==> src/rtl/riscv_pkg.sv <==
// riscv_pkg: shared encodings for the RV32I multi-cycle controller.
// Latency: n/a (types and constants only). Backpressure: n/a.
// Contents: FSM state enum, opcode constants, datapath select encodings, ImmSrc helper.
package riscv_pkg;

  typedef enum logic [3:0] {
    S_FETCH    = 4'd0,
    S_DECODE   = 4'd1,
    S_MEMADR   = 4'd2,
    S_MEMREAD  = 4'd3,
    S_MEMWB    = 4'd4,
    S_MEMWRITE = 4'd5,
    S_EXECR    = 4'd6,
    S_EXECI    = 4'd7,
    S_ALUWB    = 4'd8,
    S_BRANCH   = 4'd9,
    S_JAL      = 4'd10,
    S_JALR1    = 4'd11,
    S_JALR2    = 4'd12,
    S_LUI      = 4'd13
  } state_t;

  localparam logic [6:0] OP_LOAD   = 7'b0000011;
  localparam logic [6:0] OP_STORE  = 7'b0100011;
  localparam logic [6:0] OP_RTYPE  = 7'b0110011;
  localparam logic [6:0] OP_ITYPE  = 7'b0010011;
  localparam logic [6:0] OP_BRANCH = 7'b1100011;
  localparam logic [6:0] OP_JAL    = 7'b1101111;
  localparam logic [6:0] OP_JALR   = 7'b1100111;
  localparam logic [6:0] OP_LUI    = 7'b0110111;

  localparam logic [2:0] ALU_ADD = 3'b000;
  localparam logic [2:0] ALU_SUB = 3'b001;
  localparam logic [2:0] ALU_AND = 3'b010;
  localparam logic [2:0] ALU_OR  = 3'b011;
  localparam logic [2:0] ALU_SLT = 3'b101;

  localparam logic [2:0] IMM_I = 3'b000;
  localparam logic [2:0] IMM_S = 3'b001;
  localparam logic [2:0] IMM_B = 3'b010;
  localparam logic [2:0] IMM_J = 3'b011;
  localparam logic [2:0] IMM_U = 3'b100;

  localparam logic [1:0] RES_ALUOUT = 2'b00;
  localparam logic [1:0] RES_MEM    = 2'b01;
  localparam logic [1:0] RES_ALU    = 2'b10;
  localparam logic [1:0] RES_IMM    = 2'b11;

  localparam logic [1:0] SRCA_PC    = 2'b00;
  localparam logic [1:0] SRCA_OLDPC = 2'b01;
  localparam logic [1:0] SRCA_RS1   = 2'b10;

  localparam logic [1:0] SRCB_RS2  = 2'b00;
  localparam logic [1:0] SRCB_IMM  = 2'b01;
  localparam logic [1:0] SRCB_FOUR = 2'b10;

  // Which ALU mapping the current state wants.
  typedef enum logic [1:0] {
    ACLS_ADD = 2'd0,
    ACLS_SUB = 2'd1,
    ACLS_R   = 2'd2,
    ACLS_I   = 2'd3
  } alu_class_t;

  // Immediate format is a pure function of the opcode; R-type and unknown ops fall back to I.
  function automatic logic [2:0] imm_src_of(input logic [6:0] op);
    case (op)
      OP_STORE:  imm_src_of = IMM_S;
      OP_BRANCH: imm_src_of = IMM_B;
      OP_JAL:    imm_src_of = IMM_J;
      OP_LUI:    imm_src_of = IMM_U;
      default:   imm_src_of = IMM_I;
    endcase
  endfunction

endpackage

==> src/rtl/riscv_multicycle_controller_alu_decoder.sv <==
// alu_decoder: maps opcode/funct fields and the state's ALU class to ALUControl, flags bad funct fields.
// Latency: combinational, 0 cycles. Backpressure: none.
// Ports: op_i/func3_i/func7_i instruction fields, alu_class_i; alu_control_o, illegal_funct_o.
module alu_decoder
  import riscv_pkg::*;
(
  input  logic [6:0] op_i,
  input  logic [2:0] func3_i,
  input  logic [6:0] func7_i,
  input  alu_class_t alu_class_i,
  output logic [2:0] alu_control_o,
  output logic       illegal_funct_o
);

  logic alu_f3_ok;

  always_comb begin
    alu_control_o = ALU_ADD;
    case (alu_class_i)
      ACLS_SUB: alu_control_o = ALU_SUB;
      ACLS_R, ACLS_I: begin
        case (func3_i)
          // Only R-type honours func7[5]; for addi that bit belongs to the immediate.
          3'b000:  alu_control_o = (alu_class_i == ACLS_R && func7_i[5]) ? ALU_SUB : ALU_ADD;
          3'b010:  alu_control_o = ALU_SLT;
          3'b110:  alu_control_o = ALU_OR;
          3'b111:  alu_control_o = ALU_AND;
          default: alu_control_o = ALU_ADD;
        endcase
      end
      default: alu_control_o = ALU_ADD;
    endcase
  end

  assign alu_f3_ok = (func3_i == 3'b000) || (func3_i == 3'b010) ||
                     (func3_i == 3'b110) || (func3_i == 3'b111);

  // Legality is judged on the raw fields, independent of state, so DECODE can use it.
  always_comb begin
    illegal_funct_o = 1'b0;
    case (op_i)
      OP_RTYPE:           illegal_funct_o = !alu_f3_ok ||
                                            !((func7_i == 7'b0000000) || (func7_i == 7'b0100000));
      OP_ITYPE:           illegal_funct_o = !alu_f3_ok;
      OP_LOAD, OP_STORE:  illegal_funct_o = (func3_i != 3'b010);
      OP_JALR:            illegal_funct_o = (func3_i != 3'b000);
      OP_BRANCH:          illegal_funct_o = !((func3_i == 3'b000) || (func3_i == 3'b001) ||
                                              (func3_i == 3'b100) || (func3_i == 3'b101));
      default:            illegal_funct_o = 1'b0;
    endcase
  end

endmodule

==> src/rtl/riscv_multicycle_controller.sv <==
// riscv_multicycle_controller: FSM sequencing the RV32I multi-cycle datapath (shared ALU, unified memory).
// Latency: 3-5 cycles per instruction; +1 cycle per memReady-low cycle in FETCH/MEMREAD/MEMWRITE.
// Backpressure: holds state and all outputs while memReady is low in a memory state.
// Ports: clk, rst; op/func3/func7, zero, lt, memReady in; write enables, mux selects, ALUControl,
//        ImmSrc, instrDone and illegal pulses out.
module riscv_multicycle_controller
  import riscv_pkg::*;
(
  input  logic       clk,
  input  logic       rst,
  input  logic [6:0] op,
  input  logic [2:0] func3,
  input  logic [6:0] func7,
  input  logic       zero,
  input  logic       lt,
  input  logic       memReady,
  output logic       PCWrite,
  output logic       IRWrite,
  output logic       MemWrite,
  output logic       RegWrite,
  output logic       AdrSrc,
  output logic [1:0] ALUSrcA,
  output logic [1:0] ALUSrcB,
  output logic [1:0] ResultSrc,
  output logic [2:0] ALUControl,
  output logic [2:0] ImmSrc,
  output logic       instrDone,
  output logic       illegal
);

  state_t     state_q, state_d;
  alu_class_t alu_class;
  logic       illegal_funct;
  logic       known_op;
  logic       taken;
  logic       pc_write_d, ir_write_d, mem_write_d, reg_write_d, done_d, illegal_d;

  alu_decoder u_alu_decoder (
    .op_i            (op),
    .func3_i         (func3),
    .func7_i         (func7),
    .alu_class_i     (alu_class),
    .alu_control_o   (ALUControl),
    .illegal_funct_o (illegal_funct)
  );

  always_ff @(posedge clk or posedge rst) begin
    if (rst) state_q <= S_FETCH;
    else     state_q <= state_d;
  end

  assign known_op = (op == OP_LOAD) || (op == OP_STORE) || (op == OP_RTYPE) ||
                    (op == OP_ITYPE) || (op == OP_BRANCH) || (op == OP_JAL) ||
                    (op == OP_JALR) || (op == OP_LUI);

  always_comb begin
    case (func3)
      3'b000:  taken = zero;
      3'b001:  taken = !zero;
      3'b100:  taken = lt;
      3'b101:  taken = !lt;
      default: taken = 1'b0;
    endcase
  end

  assign ImmSrc = imm_src_of(op);

  always_comb begin
    state_d     = state_q;
    alu_class   = ACLS_ADD;
    AdrSrc      = 1'b0;
    ALUSrcA     = SRCA_PC;
    ALUSrcB     = SRCB_RS2;
    ResultSrc   = RES_ALUOUT;
    pc_write_d  = 1'b0;
    ir_write_d  = 1'b0;
    mem_write_d = 1'b0;
    reg_write_d = 1'b0;
    done_d      = 1'b0;
    illegal_d   = 1'b0;
    case (state_q)
      S_FETCH: begin
        ALUSrcB    = SRCB_FOUR;
        ResultSrc  = RES_ALU;
        ir_write_d = memReady;
        pc_write_d = memReady;
        if (memReady) state_d = S_DECODE;
      end
      S_DECODE: begin
        // Precompute PC+imm into ALUOut for branch/jal.
        ALUSrcA = SRCA_OLDPC;
        ALUSrcB = SRCB_IMM;
        if (!known_op || illegal_funct) begin
          illegal_d = 1'b1;
          state_d   = S_FETCH;
        end else begin
          case (op)
            OP_LOAD, OP_STORE: state_d = S_MEMADR;
            OP_RTYPE:          state_d = S_EXECR;
            OP_ITYPE:          state_d = S_EXECI;
            OP_BRANCH:         state_d = S_BRANCH;
            OP_JAL:            state_d = S_JAL;
            OP_JALR:           state_d = S_JALR1;
            default:           state_d = S_LUI;
          endcase
        end
      end
      S_MEMADR: begin
        ALUSrcA = SRCA_RS1;
        ALUSrcB = SRCB_IMM;
        state_d = (op == OP_STORE) ? S_MEMWRITE : S_MEMREAD;
      end
      S_MEMREAD: begin
        AdrSrc = 1'b1;
        if (memReady) state_d = S_MEMWB;
      end
      S_MEMWB: begin
        ResultSrc   = RES_MEM;
        reg_write_d = 1'b1;
        done_d      = 1'b1;
        state_d     = S_FETCH;
      end
      S_MEMWRITE: begin
        AdrSrc      = 1'b1;
        mem_write_d = 1'b1;
        if (memReady) begin
          done_d  = 1'b1;
          state_d = S_FETCH;
        end
      end
      S_EXECR: begin
        ALUSrcA   = SRCA_RS1;
        alu_class = ACLS_R;
        state_d   = S_ALUWB;
      end
      S_EXECI: begin
        ALUSrcA   = SRCA_RS1;
        ALUSrcB   = SRCB_IMM;
        alu_class = ACLS_I;
        state_d   = S_ALUWB;
      end
      S_ALUWB: begin
        reg_write_d = 1'b1;
        done_d      = 1'b1;
        state_d     = S_FETCH;
      end
      S_BRANCH: begin
        // Target already sits in ALUOut; the ALU here only compares rs1/rs2.
        ALUSrcA    = SRCA_RS1;
        alu_class  = ACLS_SUB;
        pc_write_d = taken;
        done_d     = 1'b1;
        state_d    = S_FETCH;
      end
      S_JAL: begin
        // PC <= ALUOut (target) while the ALU forms OldPC+4 for the link write.
        ALUSrcA    = SRCA_OLDPC;
        ALUSrcB    = SRCB_FOUR;
        pc_write_d = 1'b1;
        state_d    = S_ALUWB;
      end
      S_JALR1: begin
        ALUSrcA = SRCA_RS1;
        ALUSrcB = SRCB_IMM;
        state_d = S_JALR2;
      end
      S_JALR2: begin
        ALUSrcA    = SRCA_OLDPC;
        ALUSrcB    = SRCB_FOUR;
        pc_write_d = 1'b1;
        state_d    = S_ALUWB;
      end
      S_LUI: begin
        ResultSrc   = RES_IMM;
        reg_write_d = 1'b1;
        done_d      = 1'b1;
        state_d     = S_FETCH;
      end
      default: state_d = S_FETCH;
    endcase
  end

  // Reset must suppress every side effect immediately, not only from the next edge.
  assign PCWrite   = pc_write_d  & ~rst;
  assign IRWrite   = ir_write_d  & ~rst;
  assign MemWrite  = mem_write_d & ~rst;
  assign RegWrite  = reg_write_d & ~rst;
  assign instrDone = done_d      & ~rst;
  assign illegal   = illegal_d   & ~rst;

endmodule

==> config.mk <==
export PLATFORM = ihp-sg13g2
export DESIGN_NAME = riscv_multicycle_controller
export DESIGN_NICKNAME = d
export VERILOG_FILES = /design/src/rtl/riscv_pkg.sv /design/src/rtl/riscv_multicycle_controller_alu_decoder.sv /design/src/rtl/riscv_multicycle_controller.sv
export SDC_FILE = /design/constraint.sdc
export NUM_CORES = 1
export LEC_CHECK = 0
export BUFFER_PORTS_ARGS = -buffer_cell sg13g2_buf_2
export CAP_MARGIN = 0
export CORE_AREA = 18 18 81 84
export CTS_BUF_LIST = sg13g2_buf_4
export CTS_CLUSTER_SIZE = 7
export DETAILED_ROUTE_END_ITERATION = 16
export DIE_AREA = 0 0 99 102
export MAX_ROUTING_LAYER = Metal4
export PLACE_DENSITY = 0.7
export SLEW_MARGIN = 25
export SYNTH_ARGS = -nofsm -noshare
export SYNTH_HDL_FRONTEND = slang
export SYNTH_SLANG_ARGS = --single-unit
==> constraint.sdc <==
create_clock -name clk -period 3.2 [get_ports clk]
set_clock_uncertainty 0.1 [all_clocks]
set_input_delay 0.64 -clock clk [delete_from_list [all_inputs] [get_ports clk]]
set_output_delay 0.64 -clock clk [all_outputs]
set_load 0.005 [all_outputs]
**Yosys cells after proc, flatten, opt, wreduce, memory -nomap -nowiden**

Cells that the tools add are included.

- Eq/ne operators: 35
- Reductions and logical operators: 39
- Bitwise logic cells: 7
- Mux-type cells: 26

Operators with widths:

| cell | count |
|---|---|
| 7-bit by 6-bit == test with 1-bit output, second input constant | 4 |
| 4-bit one-hot mux with 7 select lines | 1 |
| 4-bit == test, second input constant | 6 |
| 3-bit one-hot mux with 4 select lines | 2 |
| 4-bit one-hot mux with 6 select lines | 1 |
| 7-bit == test, second input constant | 3 |
| 4-bit by 3-bit == test with 1-bit output, second input constant | 4 |
| 1-bit logical OR | 16 |
| 4-bit 2-to-1 mux | 4 |
| 3-bit == test, second input constant | 4 |
| 2-bit one-hot mux with 3 select lines | 2 |
| 4-bit OR reduction | 3 |
| 3-bit OR reduction | 3 |
| 4-bit by 2-bit == test with 1-bit output, second input constant | 2 |
| 1-bit 2-to-1 mux | 8 |
| 2-bit one-hot mux with 2 select lines | 2 |
| 2-bit OR reduction | 4 |
| 7-bit by 2-bit == test with 1-bit output, second input constant | 1 |
| 7-bit by 5-bit == test with 1-bit output, second input constant | 1 |
| 7-bit logical NOT | 1 |
| 1-bit bitwise AND | 6 |
| 1-bit logical NOT | 6 |
| 2-bit inequality test, second input constant | 3 |
| 3-bit one-hot mux with 2 select lines | 1 |
| 18 further kinds | 19 |

- Word-level logic and storage cells: 108
- Output and inout bits: 19
- Input bits: 22
- Register bits after elaboration: 4

**Logic depth before layout (Yosys ltp)**

Gate-level depths: netlist (run 1).

- Depth in word-level cells: 13
- Mapped depth: 6
- Mapped depth without buffers: 5

**By module**

Synthesis (run 1) repeated with hierarchy kept, for this count alone.

- Cells, all modules: 138
- Area total of the unflattened synthesis: 1473.1 um^2

By module, submodules not included:

| module | sequential area each (um^2) | cells an instance | area an instance (um^2) | instances |
|---|---|---|---|---|
| riscv_multicycle_controller | 196.0 | 113 | 1228.2 | 1 |
| alu_decoder | 0.0 | 25 | 244.9 | 1 |

**Least setup slack after synthesis (run 1)**

No wires, ideal clock.

- Path kind: input to output
- From: input port func7[2]
- To: output port illegal
- Stages on the path: 5
- Data arrival time: 1155 ps
- Required time: 2460 ps
- Buffers on the path: 0
- Path slack: 1305 ps
- Cells stage by stage: nor4_1 > nand2b_1 > a21oi_1 > nor4_1 > nor3_1

- Longest elaborated chain between the ends: 9
- Elaborated cells between the ends (all ways): 10
- Classes of those cells: eq/ne (1); mux (3); bitwise (1); reduce/logical (5)

RTL lines:

| element | line | RTL |
|---|---|---|
| start: declaration | riscv_multicycle_controller.sv:13 | `input logic [6:0] func7,` |
| 7-bit by 6-bit == test with 1-bit output or 7-bit logical NOT (tied branches) | riscv_multicycle_controller_alu_decoder.sv:43 | `!((func7_i == 7'b0000000) \|\| (func7_i == 7'b0100000));` |
| 1-bit logical OR * | riscv_multicycle_controller_alu_decoder.sv:43 |  |
| 1-bit logical NOT * | riscv_multicycle_controller_alu_decoder.sv:43 |  |
| 1-bit logical OR * | riscv_multicycle_controller_alu_decoder.sv:42 | `OP_RTYPE: illegal_funct_o = !alu_f3_ok \|\|` |
| 1-bit one-hot mux with 5 select lines * | riscv_multicycle_controller_alu_decoder.sv:41 | `case (op_i)` |
| 1-bit logical OR * | riscv_multicycle_controller.sv:93 | `if (!known_op \|\| illegal_funct) begin` |
| 1-bit 2-to-1 mux * | riscv_multicycle_controller.sv:93 |  |
| 1-bit 2-to-1 mux * | riscv_multicycle_controller.sv:81 | `case (state_q)` |
| 1-bit bitwise AND * | riscv_multicycle_controller.sv:189 | `assign illegal = illegal_d & ~rst;` |
| end: declaration | riscv_multicycle_controller.sv:28 | `output logic illegal` |

Every way passes the cells marked *; elsewhere a longest branch is shown, timed or not.

**Final worst setup path (run 1)**

- From: input port op[6]
- To: output port illegal

- Longest elaborated chain between the ends: 13
- Elaborated cells between the ends (all ways): 22
- Classes of those cells: eq/ne (8); mux (3); bitwise (1); reduce/logical (10)

RTL lines:

| element | line | RTL |
|---|---|---|
| start: declaration | riscv_multicycle_controller.sv:11 | `input logic [6:0] op,` |
| 7-bit by 2-bit == test with 1-bit output or 7-bit by 6-bit == test with 1-bit output (tied branches) | riscv_multicycle_controller_alu_decoder.sv:41, riscv_multicycle_controller.sv:52 |  |
| 1-bit logical OR (3 in series) | riscv_multicycle_controller.sv:52 | `assign known_op = (op == OP_LOAD) \|\| (op == OP_STORE) \|\| (op == OP_RTYPE) \|\|` |
| 1-bit logical OR (3 in series) | riscv_multicycle_controller.sv:53 | `(op == OP_ITYPE) \|\| (op == OP_BRANCH) \|\| (op == OP_JAL) \|\|` |
| 1-bit logical OR | riscv_multicycle_controller.sv:54 | `(op == OP_JALR) \|\| (op == OP_LUI);` |
| 1-bit logical NOT | riscv_multicycle_controller.sv:93 |  |
| 1-bit logical OR * | riscv_multicycle_controller.sv:93 |  |
| 1-bit 2-to-1 mux * | riscv_multicycle_controller.sv:93 |  |
| 1-bit 2-to-1 mux * | riscv_multicycle_controller.sv:81 |  |
| 1-bit bitwise AND * | riscv_multicycle_controller.sv:189 |  |

Marked as above.

==> results.txt, run 1 <==
----------------------------------------------------
[Floorplanning]
  Vertical die dimension ... 102 µm
  Count of inserted tapcells ... 0
  Std cell rows ... 17
  Die extent in x ... 99 µm
  Number of ports placed on the die boundary ... 41
  Core Footprint ... 4010 µm²
  Floorplan die area ... ~10000 µm²
  Initial core utilization ... between 30% and 40%

[Global route]
  Via count of the first global-routing pass ... 1145
  Pin count of the biggest net entering global routing ... 9
  Remaining Overflow, GRT ... 0
  Total routing usage reported by global routing ... about 8.4%
  First-pass GRT wire length ... 7020 µm
  Number of antenna violations at the first check in global routing ... 0

[Finish]
  Layout cell share with drive strength beyond 1 ... about a quarter
  Number of antenna diodes ... 0
  Area growth from synthesis to layout ... 25.6%
  Number of filler instances in the final layout ... 281
  Net total in the final layout ... 210
  Flip-flop count of the largest register, all copies and words added ... 4
  Most flop-heavy register ... state_q
  Post-route standard cell area excluding fillers ... roughly 1900 µm²
  Post-route insts no fill ... between 150 and 200
  Leading registers by flop count ... state_q x4

[Detailed routing]
  Remaining design rule violation count ... 0
  Iteration-0 DRC count of the detailed router ... 122
  Detailed-route via count ... 1145
  Detailed-route wire length per cell ... ~23 µm
  DRT Pass-1 Iters ... 4
  Vias/cell ... ~6.2
  Total wirelength of the detailed-routed design ... 4330 µm
  Residual antenna-violating net count after detailed routing ... 0

[Worst setup path]
  Arrival time worst endpoint ... between 1 and 1.5 ns
  Depth of the worst register-to-register path ... 7
  Critical path capture point type ... output pin
  Startpoint Class ... primary input
  Crit path kind ... in -> out
  Reg-to-reg endpoint ... state_q[2]
  Top fanout value on the critical path ... 8
  Beginning of the worst register-to-register path ... state_q[2]
  Internal reg-to-reg setup slack ... around 1.8 ns
  Worst Path Required ... 2.46 ns

[Power]
  IR drop worst, VDD ... 1960 µV
  Leakage power of the design ... 135 nW
  Cell area power density ... 157 nW/µm²

[Clock tree]
  Clock transition at the registers of the reported paths ... 0.03 ns
  Cts-stage hold buffer count ... 0
  Total of cells resized after clock tree synthesis ... 0
  Clock latency at the later pin of the worst-skew pair ... 0.15 ns
  Master cell of the clock root buffer ... buf_4
  Maximum clock insertion buffer count ... 2
  # H-tree levels ... 1
  TritonCTS clock tree ... built
  Clock sink count ... 4
  Post-CTS setup buffer count ... 0
  CTS buffer count ... 3

[Logic synthesis]
  Post-synthesis xor/xnor area fraction ... 2.87%
  Dominant register cell in the synthesized netlist ... dfrbpq_1
  Proportion of synthesized chip area in sequential cells ... 12.9%
  Number of instances in the synthesized netlist ... 141
  List of most frequent post-synthesis cells ... nand2_1 (15), nor2_1 (15), o21ai_1 (13), nor3_1 (10)
  Mapped cell area ... 1520 µm²
  Post-synthesis compound-gate area fraction ... 19.6%
  Number of different library cells in the post-synthesis netlist ... 32
  Total number of yosys warnings ... 1
  Syn Nets ... 163
  Post-synthesis cell type with the largest combined area ... dfrbpq_1
  Synth top area share ... 12.9%
  Top post-synthesis cells by area ... dfrbpq_1 (13%), o21ai_1 (7.8%), nand2_1 (7.2%)
  Combinational family with the most area after synthesis ... simple AND/OR/NAND/NOR gates
  Yosys reg bits ... 4
  Share of cell area taken by muxes after synthesis ... between 3 and 4%
  Share of synthesized cell area in and, or, nand and nor gates ... 53.0%
  Avg Synthesized Cell Area ... 10.8 µm²

[STA]
  Total of endpoints with negative setup slack in the final report ... 0
  Final setup TNS ... 0 ns
  Slew at the pin closest to its max-slew limit ... 0.205 ns
  Unrepaired setup endpoints after global routing ... no
  Worst slew slack as a fraction of its limit ... 91.8%
  Minimum clock period ... 2.23 ns
  Count of final max-slew check failures ... 0
  Peak Freq ... between 0.4 and 0.5 GHz
  Period utilization ... between 60% and 70%
  Max-fanout violation count ... 0
  Hold Violations, Final ... 0

[Hold path]
  Hold Path Depth ... 2
  Min-delay worst type ... reg -> reg
  Min-Delay Endpoint ... state_q[1]
  Min-Delay Startpoint ... state_q[1]

[Place]
  Dpl hpwl ... 3600 µm
  Number of I/O port buffers ... 40
  Standard cell area after detailed placement ... 1860 µm²
  Placed Cells incl. Taps ... 183
  RePlAce Congestion ... around 0.75

[Run]
  Max-cap viol count ... 0

[Run status]
  Result of the run ... finished, final reports clean

----------------------------------------------------
[cells in the final DEF, fill, tap and decap left out, types with 3 or more instances in the layout]
cell and instances:
buf_1 9, or2_1 5, nor4_1 7, buf_2 40, nand3_1 4, inv_1 7
nor2b_1 7, a21oi_1 7, nand2_1 15, o21ai_1 13, buf_4 3, mux2_1 3
nor2_1 15, and2_1 5, a22oi_1 7, and4_1 4, nor3_1 10, nand2b_1 5
dfrbpq_1 4
[layout make-up]
cell class                 instances  area (µm²)  area share [%]
clock buffer                       3        43.5            2.29
multi-input combinational        123        1200            63.0
timing repair buffer              49         428            22.5
sequential                         4         196            10.3
inverter                           7        38.1            2.00
[how the worst max path moves through the flow]
| stage | slack (ns) | startpoint | depth (start not counted) | endpoint |
|---|---|---|---|---|
| floorplan | 1.31 | func7[2] | 5 | illegal |
| global placement | 1.04 | op[3] | 8 | illegal |
| detailed placement | 1.0 | op[6] | 8 | illegal |
| CTS | 0.99 | op[6] | 8 | illegal |
| global route | 0.91 | op[6] | 8 | illegal |
| finish | 0.97 | op[6] | 8 | illegal |
[report_power, final]
| group | total, mW | internal (mW) | switching [mW] |
|---|---|---|---|
| Clock | 0.0475 | 0.0340 | 0.0134 |
| Combinational | 0.170 | 0.0743 | 0.0954 |
| Sequential | 0.0811 | 0.0788 | 0.00231 |
| Total | 0.298 | 0.187 | 0.111 |
[logic make-up after synthesis]
| kind of cell | count (synthesis) |
|---|---|
| and+or+nand+nor | 87 |
| AOI/OAI and AO/OA | 30 |
| xor gates and xnor gates | 3 |
| buffers and inverters | 14 |
| DFF | 4 |
| muxes | 3 |
[metrics by stage]
stage | setup slack (ns) | hold WS (ns) | power, mW | util [%]
final | 0.972 | 0.212 | 0.298 | 47.5
after global routing | 0.909 | 0.256 | 0.326 | 47.5
after CTS | 0.986 | 0.213 | 0.301 | 47.5
after detailed placement | 0.997 | 0.206 | 0.252 | 46.4
after global placement | 1.04 | 0.209 | 0.247 | 46.4
after floorplan | 1.31 | 0.248 | 0.187 | -
[critical path, stage by stage]
cell and delay, ns:
buf_2 0.06, buf_1 0.15, nand2_1 0.12, nor4_1 0.15, or2_1 0.13, nor4_1 0.05, nor3_1 0.09, buf_2 0.11
[metal layers]
layer / global-route usage [%] / wire length (µm) / vias to the layer above / part of all wire, %
Metal1: - / - / 591 / -
Metal2: 15.3 / 2230 / 521 / 51
Metal3: 9.55 / 1970 / 33 / 45
Metal4: 0 / 134 / 0 / 3.1
Metal5: - / 0 / - / 0
Power figures use the tool's default switching activity.
==> inputs of run 2 (changes only) <==
ABC_AREA = 1   (was not set)
PLACE_DENSITY = 0.63   (was 0.7)
clock period = 2.1 ns   (was 3.2 ns; I/O delays follow)
==> run 2 against run 1 <==
  * Area after synthesis shrank 15%
  * Non-clock buffer count shrank 9
  * Register-to-register slack lost 0.85 ns
  * Via count shrank 19%
  * Sequential power grew 81%
  * Worst setup slack lost 0.63 ns
==> results.txt, run 2 <==
----------------------------------------------------
[Global route]
  Via count of the first global-routing pass ... 1004 (-12%)
  Most heavily used metal layer in global routing ... Metal2
  First-pass GRT wire length ... 5770 µm (-18%)
  Pin count of the biggest net entering global routing ... 8 (-1)
  Metal4 layer usage reported by global route ... 0% (unchanged)
  Metal2 Usage GRT ... 12.6% (-2.8 points)
  Number of antenna violations at the first check in global routing ... 0 (unchanged)
  Remaining Overflow, GRT ... 0 (unchanged)
  Metal3 track utilization from global routing ... 7.77% (-1.8 points)
  Total routing usage reported by global routing ... 6.85% (-1.5 points)

[Logic synthesis]
  Proportion of synthesized chip area in sequential cells ... 15.2% (+2.3 points)
  Combinational family with the most area after synthesis ... simple AND/OR/NAND/NOR gates
  Number of instances in the synthesized netlist ... 143 (+1.4%)
  Top post-synthesis cells by area ... nor2_1 (16%), dfrbpq_1 (15%), nand2_1 (15%)
  Yosys reg bits ... 4 (unchanged)
  Number of different library cells in the post-synthesis netlist ... 20 (-38%)
  Total number of yosys warnings ... 1 (unchanged)
  Syn Nets ... 165 (+1.2%)
  Avg Synthesized Cell Area ... 9.01 µm² (-16%)
  Mapped cell area ... 1290 µm² (-15%)
  Share of cell area taken by muxes after synthesis ... 0% (-3.6 points)
  Synth top area share ... 16.3% (+3.4 points)
  Post-synthesis cell type with the largest combined area ... nor2_1
  Most frequent cell after synthesis ... inv_1
  List of most frequent post-synthesis cells ... inv_1 (32), nor2_1 (29), nand2_1 (27), nand3_1 (11), a21oi_1 (8)
  Post-synthesis xor/xnor area fraction ... 1.13% (-1.7 points)
  Dominant register cell in the synthesized netlist ... dfrbpq_1
  Share of synthesized cell area in and, or, nand and nor gates ... 56.5% (+3.5 points)
  Post-synthesis compound-gate area fraction ... 12.5% (-7.1 points)

[Run status]
  Result of the run ... finished, final reports clean

[Detailed routing]
  Detailed-route via count ... 931 (-19%)
  Residual antenna-violating net count after detailed routing ... 0 (unchanged)
  DRT Pass-1 Iters ... 4 (unchanged)
  Detailed-route wire length per cell ... 18.6 µm (-20%)
  Total wirelength of the detailed-routed design ... 3450 µm (-20%)
  Vias/cell ... 5.01 (-19%)
  Remaining design rule violation count ... 0 (unchanged)
  Iteration-0 DRC count of the detailed router ... 80 (-34%)

[Floorplanning]
  Floorplan die area ... 10100 µm² (unchanged)
  Initial core utilization ... 32.1% (-5.7 points)
  Std cell rows ... 17 (unchanged)
  Die extent in x ... 99 µm (unchanged)
  Vertical die dimension ... 102 µm (unchanged)
  Number of ports placed on the die boundary ... 41 (unchanged)
  Count of inserted tapcells ... 0 (unchanged)
  Core Footprint ... 4010 µm² (unchanged)

[STA]
  Worst slew slack as a fraction of its limit ... 90.2% (-1.6 points)
  Total of endpoints with negative setup slack in the final report ... 0 (unchanged)
  Count of final max-slew check failures ... 0 (unchanged)
  Unrepaired setup endpoints after global routing ... no
  Hold Violations, Final ... 0 (unchanged)
  Max-fanout violation count ... 0 (unchanged)
  Final setup TNS ... 0 ns (unchanged)
  Peak Freq ... 0.568 GHz
  Minimum clock period ... 1.76 ns
  Minimum setup slack in the final design ... 0.338 ns (-0.633 ns)
  Slew at the pin closest to its max-slew limit ... 0.246 ns (+0.0413 ns)
  Period utilization ... around 84%

[Power]
  P_int ... 0.295 mW (+58%)
  Psw ... 0.190 mW (+71%)
  Switching share of total power ... 39.2% (+1.9 points)
  IR drop worst, VDD ... 4100 µV (+110%)
  Power after layout ... 0.485 mW (+63%)
  Leakage power of the design ... 149 nW (+10%)
  Cell area power density ... 286 nW/µm² (+83%)
  Relative contribution of combinational cells to total power ... 54.8% (-2.1 points)
  Clock power frac ... 14.8% (-1.1 points)
  Portion of total power attributed to sequential cells ... 30.4% (+3.2 points)

[Worst setup path]
  Buffers plus inverters on the worst setup path ... 4 (+1)
  Worst Path Required ... 1.58 ns (-0.88 ns)
  Cell family with the largest share of critical-path delay ... simple AND/OR/NAND/NOR gates
  Slowest cell on the critical path ... buf_2
  Critical path capture point type ... output pin
  Crit path kind ... in -> out
  Delay of the slowest critical-path stage ... 0.11 ns (-0.04 ns)
  Startpoint Class ... primary input
  Top fanout value on the critical path ... 5 (-3)
  Arrival time worst endpoint ... 1.24 ns (-0.25 ns)
  Critical-path cell list ... buf_2 -> nand2_2 -> inv_2 -> nand2_2 -> nor2_2 -> inv_1 -> nor2b_2 -> nand2_1 -> nand2_1 -> nor2b_2 -> nor3_1 -> buf_2

[Place]
  Dpl hpwl ... 3090 µm (-14%)
  Placed Cells incl. Taps ... 183 (unchanged)
  RePlAce Congestion ... 0.647 (-14%)
  Number of I/O port buffers ... 40 (unchanged)
  Placement-stage worst setup slack ... 0.334 ns (-0.663 ns)

[Finish]
  Layout cell share with drive strength beyond 1 ... 29.6% (+3.8 points)
  Flip-flop count of the largest register, all copies and words added ... 4 (unchanged)
  Commonest non-fill, non-tap cell in the layout ... buf_2
  Area growth from synthesis to layout ... 31.5%
  Number of filler instances in the final layout ... 279 (-0.71%)
  Leading registers by flop count ... state_q x4
  Number of antenna diodes ... 0 (unchanged)
  Most flop-heavy register ... state_q
  Top library cells by usage in the layout, fill and taps aside ... buf_2 (40), inv_1 (32), nor2_1 (29)
  Net total in the final layout ... 210 (unchanged)
  Post-route insts no fill ... 186 (unchanged)

[Clock tree]
  TritonCTS clock tree ... built
  Clock sink count ... 4 (unchanged)
  Clock latency at the later pin of the worst-skew pair ... 0.15 ns (about the same)
  Post-CTS setup buffer count ... 0 (unchanged)
  Total of cells resized after clock tree synthesis ... 0 (unchanged)
  Clock transition at the registers of the reported paths ... 0.03 ns (about the same)
  # H-tree levels ... 1 (unchanged)
  CTS buffer count ... 3 (unchanged)
  Master cell of the clock root buffer ... buf_4
  Maximum clock insertion buffer count ... 2 (unchanged)
  Cts-stage hold buffer count ... 0 (unchanged)

[Hold path]
  Min-delay worst type ... reg -> reg

[Run]
  Max-cap viol count ... 0 (unchanged)

----------------------------------------------------
==> run 2: cell families (layout without fill, tap and decap cells) <==
group	after synthesis	in the layout
AOI/OAI and AO/OA	16	16
and+or+nand+nor	88	88
buffers and inverters	34	77
xor gates and xnor gates	1	1
DFF	4	4
==> run 2: worst register-to-register path, stage delays in order, from the launching register on <==
cell	delay [ns]
dfrbpq_1	0.21
nor2_1	0.13
inv_1	0.07
nor2_1	0.11
inv_2	0.06
nand3_1	0.04
nand2_1	0.07
inv_1	0.08
a221oi_1	0.05
a21oi_1	0.10
==> run 2: area by class of cell <==
type	instances	area [µm²]	share of cell area [%]
Clock buffer	3	43.5	2.57
Inverter	34	189	11.1
Multi-Input combinational cell	105	904	53.3
Sequential cell	4	196	11.6
Timing Repair Buffer	40	363	21.4
==> run 2: path summary, 6_finish.rpt <==
kind,startpoint,slack (ns),endpoint,depth (start not counted)
max,op[0],0.34,illegal,12
min,state_q[2],0.26,state_q[2],2
max reg2reg,state_q[1],0.95,state_q[2],9
min reg2reg,state_q[2],0.26,state_q[2],2
max in group asynchronous,rst,1.38,state_q[3],2
min in group asynchronous,rst,0.50,state_q[1],2
==> run 2: power by group through the flow <==
stage | combinational, mW | clock (mW) | sequential (mW)
after floorplan | 0.151 | 0 | 0.145
after global placement | 0.264 | 0 | 0.148
after detailed placement | 0.268 | 0 | 0.148
after CTS | 0.270 | 0.0740 | 0.147
after global routing | 0.305 | 0.0798 | 0.149
final | 0.266 | 0.0719 | 0.147
==> run 2: per-stage QoR <==
stage          util [%]  hold WS (ns)  cell area [µm²]
5_1_grt            42.3         0.300             1690
3_3_place_gp       41.2         0.254             1650
2_1_floorplan         -         0.222             1290
3_5_place_dp       41.2         0.254             1650
6_report           42.3         0.260             1690
4_1_cts            42.3         0.263             1690
==> run 2: per-layer routing <==
layer	part of all wire [%]	routed length, µm	up-vias
Metal2	53	1840	390
Metal3	45	1550	13
Metal1	-	-	528
Metal4	1.7	59	0
Metal5	0	0	-
==> inputs of run 3 (changes only) <==
PLACE_DENSITY = 0.66   (was 0.63)
clock period = 1.54 ns   (was 2.1 ns; I/O delays follow)
==> run 3 against run 2 <==
  * Global-route usage fell by 0.42 points
  * Sequential share of layout area fell by 0.31 points
  * Wire length fell by 4.2%
  * Critical endpoint unchanged
  * Highest routed layer unchanged
==> results.txt, run 3 (synthesis results as in run 2) <==
----------------------------------------------------
[Run status]
  Result of the run ... finished, final reports clean

[Power]
  Switching share of total power ... 38.6% (-0.55 points)
  Relative contribution of combinational cells to total power ... 55.2% (+0.4 points)
  Portion of total power attributed to sequential cells ... 30.4% (about the same)
  Clock power frac ... 14.5% (-0.3 points)
  Psw ... 0.258 mW (+36%)
  IR drop worst, VDD ... 1990 µV (-52%)
  Power after layout ... 0.667 mW (+37%)
  Leakage power of the design ... 143 nW (-3.7%)
  P_int ... 0.409 mW (+39%)
  Cell area power density ... 383 nW/µm² (+34%)

[Clock tree]
  Clock latency at the later pin of the worst-skew pair ... 0.15 ns (about the same)
  Clock transition at the registers of the reported paths ... 0.03 ns (about the same)
  Master cell of the clock root buffer ... buf_4
  Maximum clock insertion buffer count ... 2 (unchanged)
  Clock sink count ... 4 (unchanged)
  TritonCTS clock tree ... built
  CTS buffer count ... 3 (unchanged)
  # H-tree levels ... 1 (unchanged)

[STA]
  Final setup TNS ... 0 ns (unchanged)
  Slew at the pin closest to its max-slew limit ... 0.241 ns (-0.00526 ns)
  Worst slew slack as a fraction of its limit ... 90.4% (+0.21 points)
  Count of final max-slew check failures ... 0 (unchanged)
  Peak Freq ... 0.681 GHz
  Total of endpoints with negative setup slack in the final report ... 0 (unchanged)
  Hold Violations, Final ... 0 (unchanged)
  Max-fanout violation count ... 0 (unchanged)
  Period utilization ... 95.4%
  Minimum clock period ... approximately 1.5 ns

[Detailed routing]
  Iteration-0 DRC count of the detailed router ... 42 (-48%)
  DRT Pass-1 Iters ... 4 (unchanged)
  Residual antenna-violating net count after detailed routing ... 0 (unchanged)
  Total wirelength of the detailed-routed design ... 3310 µm (-4.2%)
  Vias/cell ... 4.83 (-3.6%)
  Remaining design rule violation count ... 0 (unchanged)
  Detailed-route wire length per cell ... 17.4 µm (-6.2%)
  Detailed-route via count ... 917 (-1.5%)

[Global route]
  Via count of the first global-routing pass ... 958 (-4.6%)
  Total routing usage reported by global routing ... 6.44% (-0.42 points)
  First-pass GRT wire length ... 5350 µm (-7.4%)
  Remaining Overflow, GRT ... 0 (unchanged)
  Pin count of the biggest net entering global routing ... 8 (unchanged)
  Number of antenna violations at the first check in global routing ... 0 (unchanged)

[Floorplanning]
  Core Footprint ... 4010 µm² (unchanged)
  Number of ports placed on the die boundary ... 41 (unchanged)
  Floorplan die area ... 10100 µm² (unchanged)
  Die extent in x ... 99 µm (unchanged)
  Vertical die dimension ... 102 µm (unchanged)
  Std cell rows ... 17 (unchanged)
  Initial core utilization ... 32.1% (unchanged)
  Count of inserted tapcells ... 0 (unchanged)

[Place]
  Dpl hpwl ... 2880 µm (-6.8%)
  RePlAce Congestion ... 0.707 (+9.4%)
  Number of I/O port buffers ... 40 (unchanged)

[Finish]
  Number of antenna diodes ... 0 (unchanged)
  Commonest non-fill, non-tap cell in the layout ... buf_2
  Flip-flop count of the largest register, all copies and words added ... 4 (unchanged)
  Net total in the final layout ... 214 (+1.9%)
  Layout cell share with drive strength beyond 1 ... 31.6% (+2.0 points)
  Leading registers by flop count ... state_q x4
  Most flop-heavy register ... state_q
  Top library cells by usage in the layout, fill and taps aside ... buf_2 (40), inv_1 (30), nand2_1 (27), nor2_1 (27), nand3_1 (11)
  Area growth from synthesis to layout ... 35.2%

[Hold path]
  Min-delay worst type ... reg -> reg

[Worst setup path]
  Crit path kind ... in -> out
  Arrival time worst endpoint ... 1.06 ns (-0.18 ns)
  Startpoint Class ... primary input
  Critical path capture point type ... output pin
  Worst Path Required ... 1.13 ns (-0.45 ns)
  Top fanout value on the critical path ... 4 (-1)

[Run]
  Max-cap viol count ... 0 (unchanged)

----------------------------------------------------
-- run 3: per-layer routing --
layer | vias to the layer above | track usage (%) | routed length (µm)
Metal1 | 540 | - | -
Metal2 | 373 | 11.9 | 1880
Metal3 | 4 | 7.21 | 1400
Metal4 | 0 | 0 | 26
Metal5 | - | - | 0
-- run 3: timing repair --
action                     CTS  global route
hold buffers                 0             0
setup endpoints to repair    0             4
setup buffers                0             1
hold endpoints to repair     0             0
gates resized for setup      0             5
-- run 3: cell type report --
cell class	instances	area [µm²]
fill	290	2270
multi-input combinational	105	918
timing repair buffer	44	392
sequential	4	196
inverter	34	192
clock buffer	3	43.5
-- run 3: worst paths after layout --
check	from	endpoint	slack [ns]	depth (start not counted)
setup / recovery	op[0]	illegal	0.07	12
max in group asynchronous	rst	state_q[2]	0.93	2
hold reg to reg	state_q[2]	state_q[2]	0.26	2
hold / removal	state_q[2]	state_q[2]	0.26	2
min in group asynchronous	rst	state_q[0]	0.39	2
setup reg to reg	state_q[1]	state_q[2]	0.38	9
-- run 3: stage by stage --
stage | instance area, µm² | hold WS, ns | cells | setup WS (ns) | utilization (%)
after floorplan | 1290 | 0.222 | 143 | 0.248 | -
after global placement | 1670 | 0.256 | 186 | 0.0824 | 41.7
after detailed placement | 1670 | 0.254 | 186 | 0.0420 | 41.7
after CTS | 1720 | 0.265 | 189 | 0.0320 | 42.8
after global routing | 1740 | 0.316 | 190 | -0.00169 | 43.4
final | 1740 | 0.263 | 190 | 0.0709 | 43.4
-- run 3: power by group through the flow --
stage / sequential (mW) / combinational [mW] / clock [mW]
after floorplan: 0.197 / 0.206 / 0
after global placement: 0.204 / 0.365 / 0
after detailed placement: 0.204 / 0.365 / 0
after CTS: 0.203 / 0.366 / 0.0986
after global routing: 0.206 / 0.428 / 0.104
final: 0.203 / 0.368 / 0.0963
-- run 3: critical path, stage by stage --
cell,delay (ns)
buf_2,0.06
nand2_2,0.07
inv_2,0.04
nand2_2,0.07
nor2_2,0.11
inv_2,0.05
nor2b_2,0.07
nand2_1,0.06
nand2_1,0.05
nor2b_2,0.04
nor3_2,0.06
buf_2,0.09
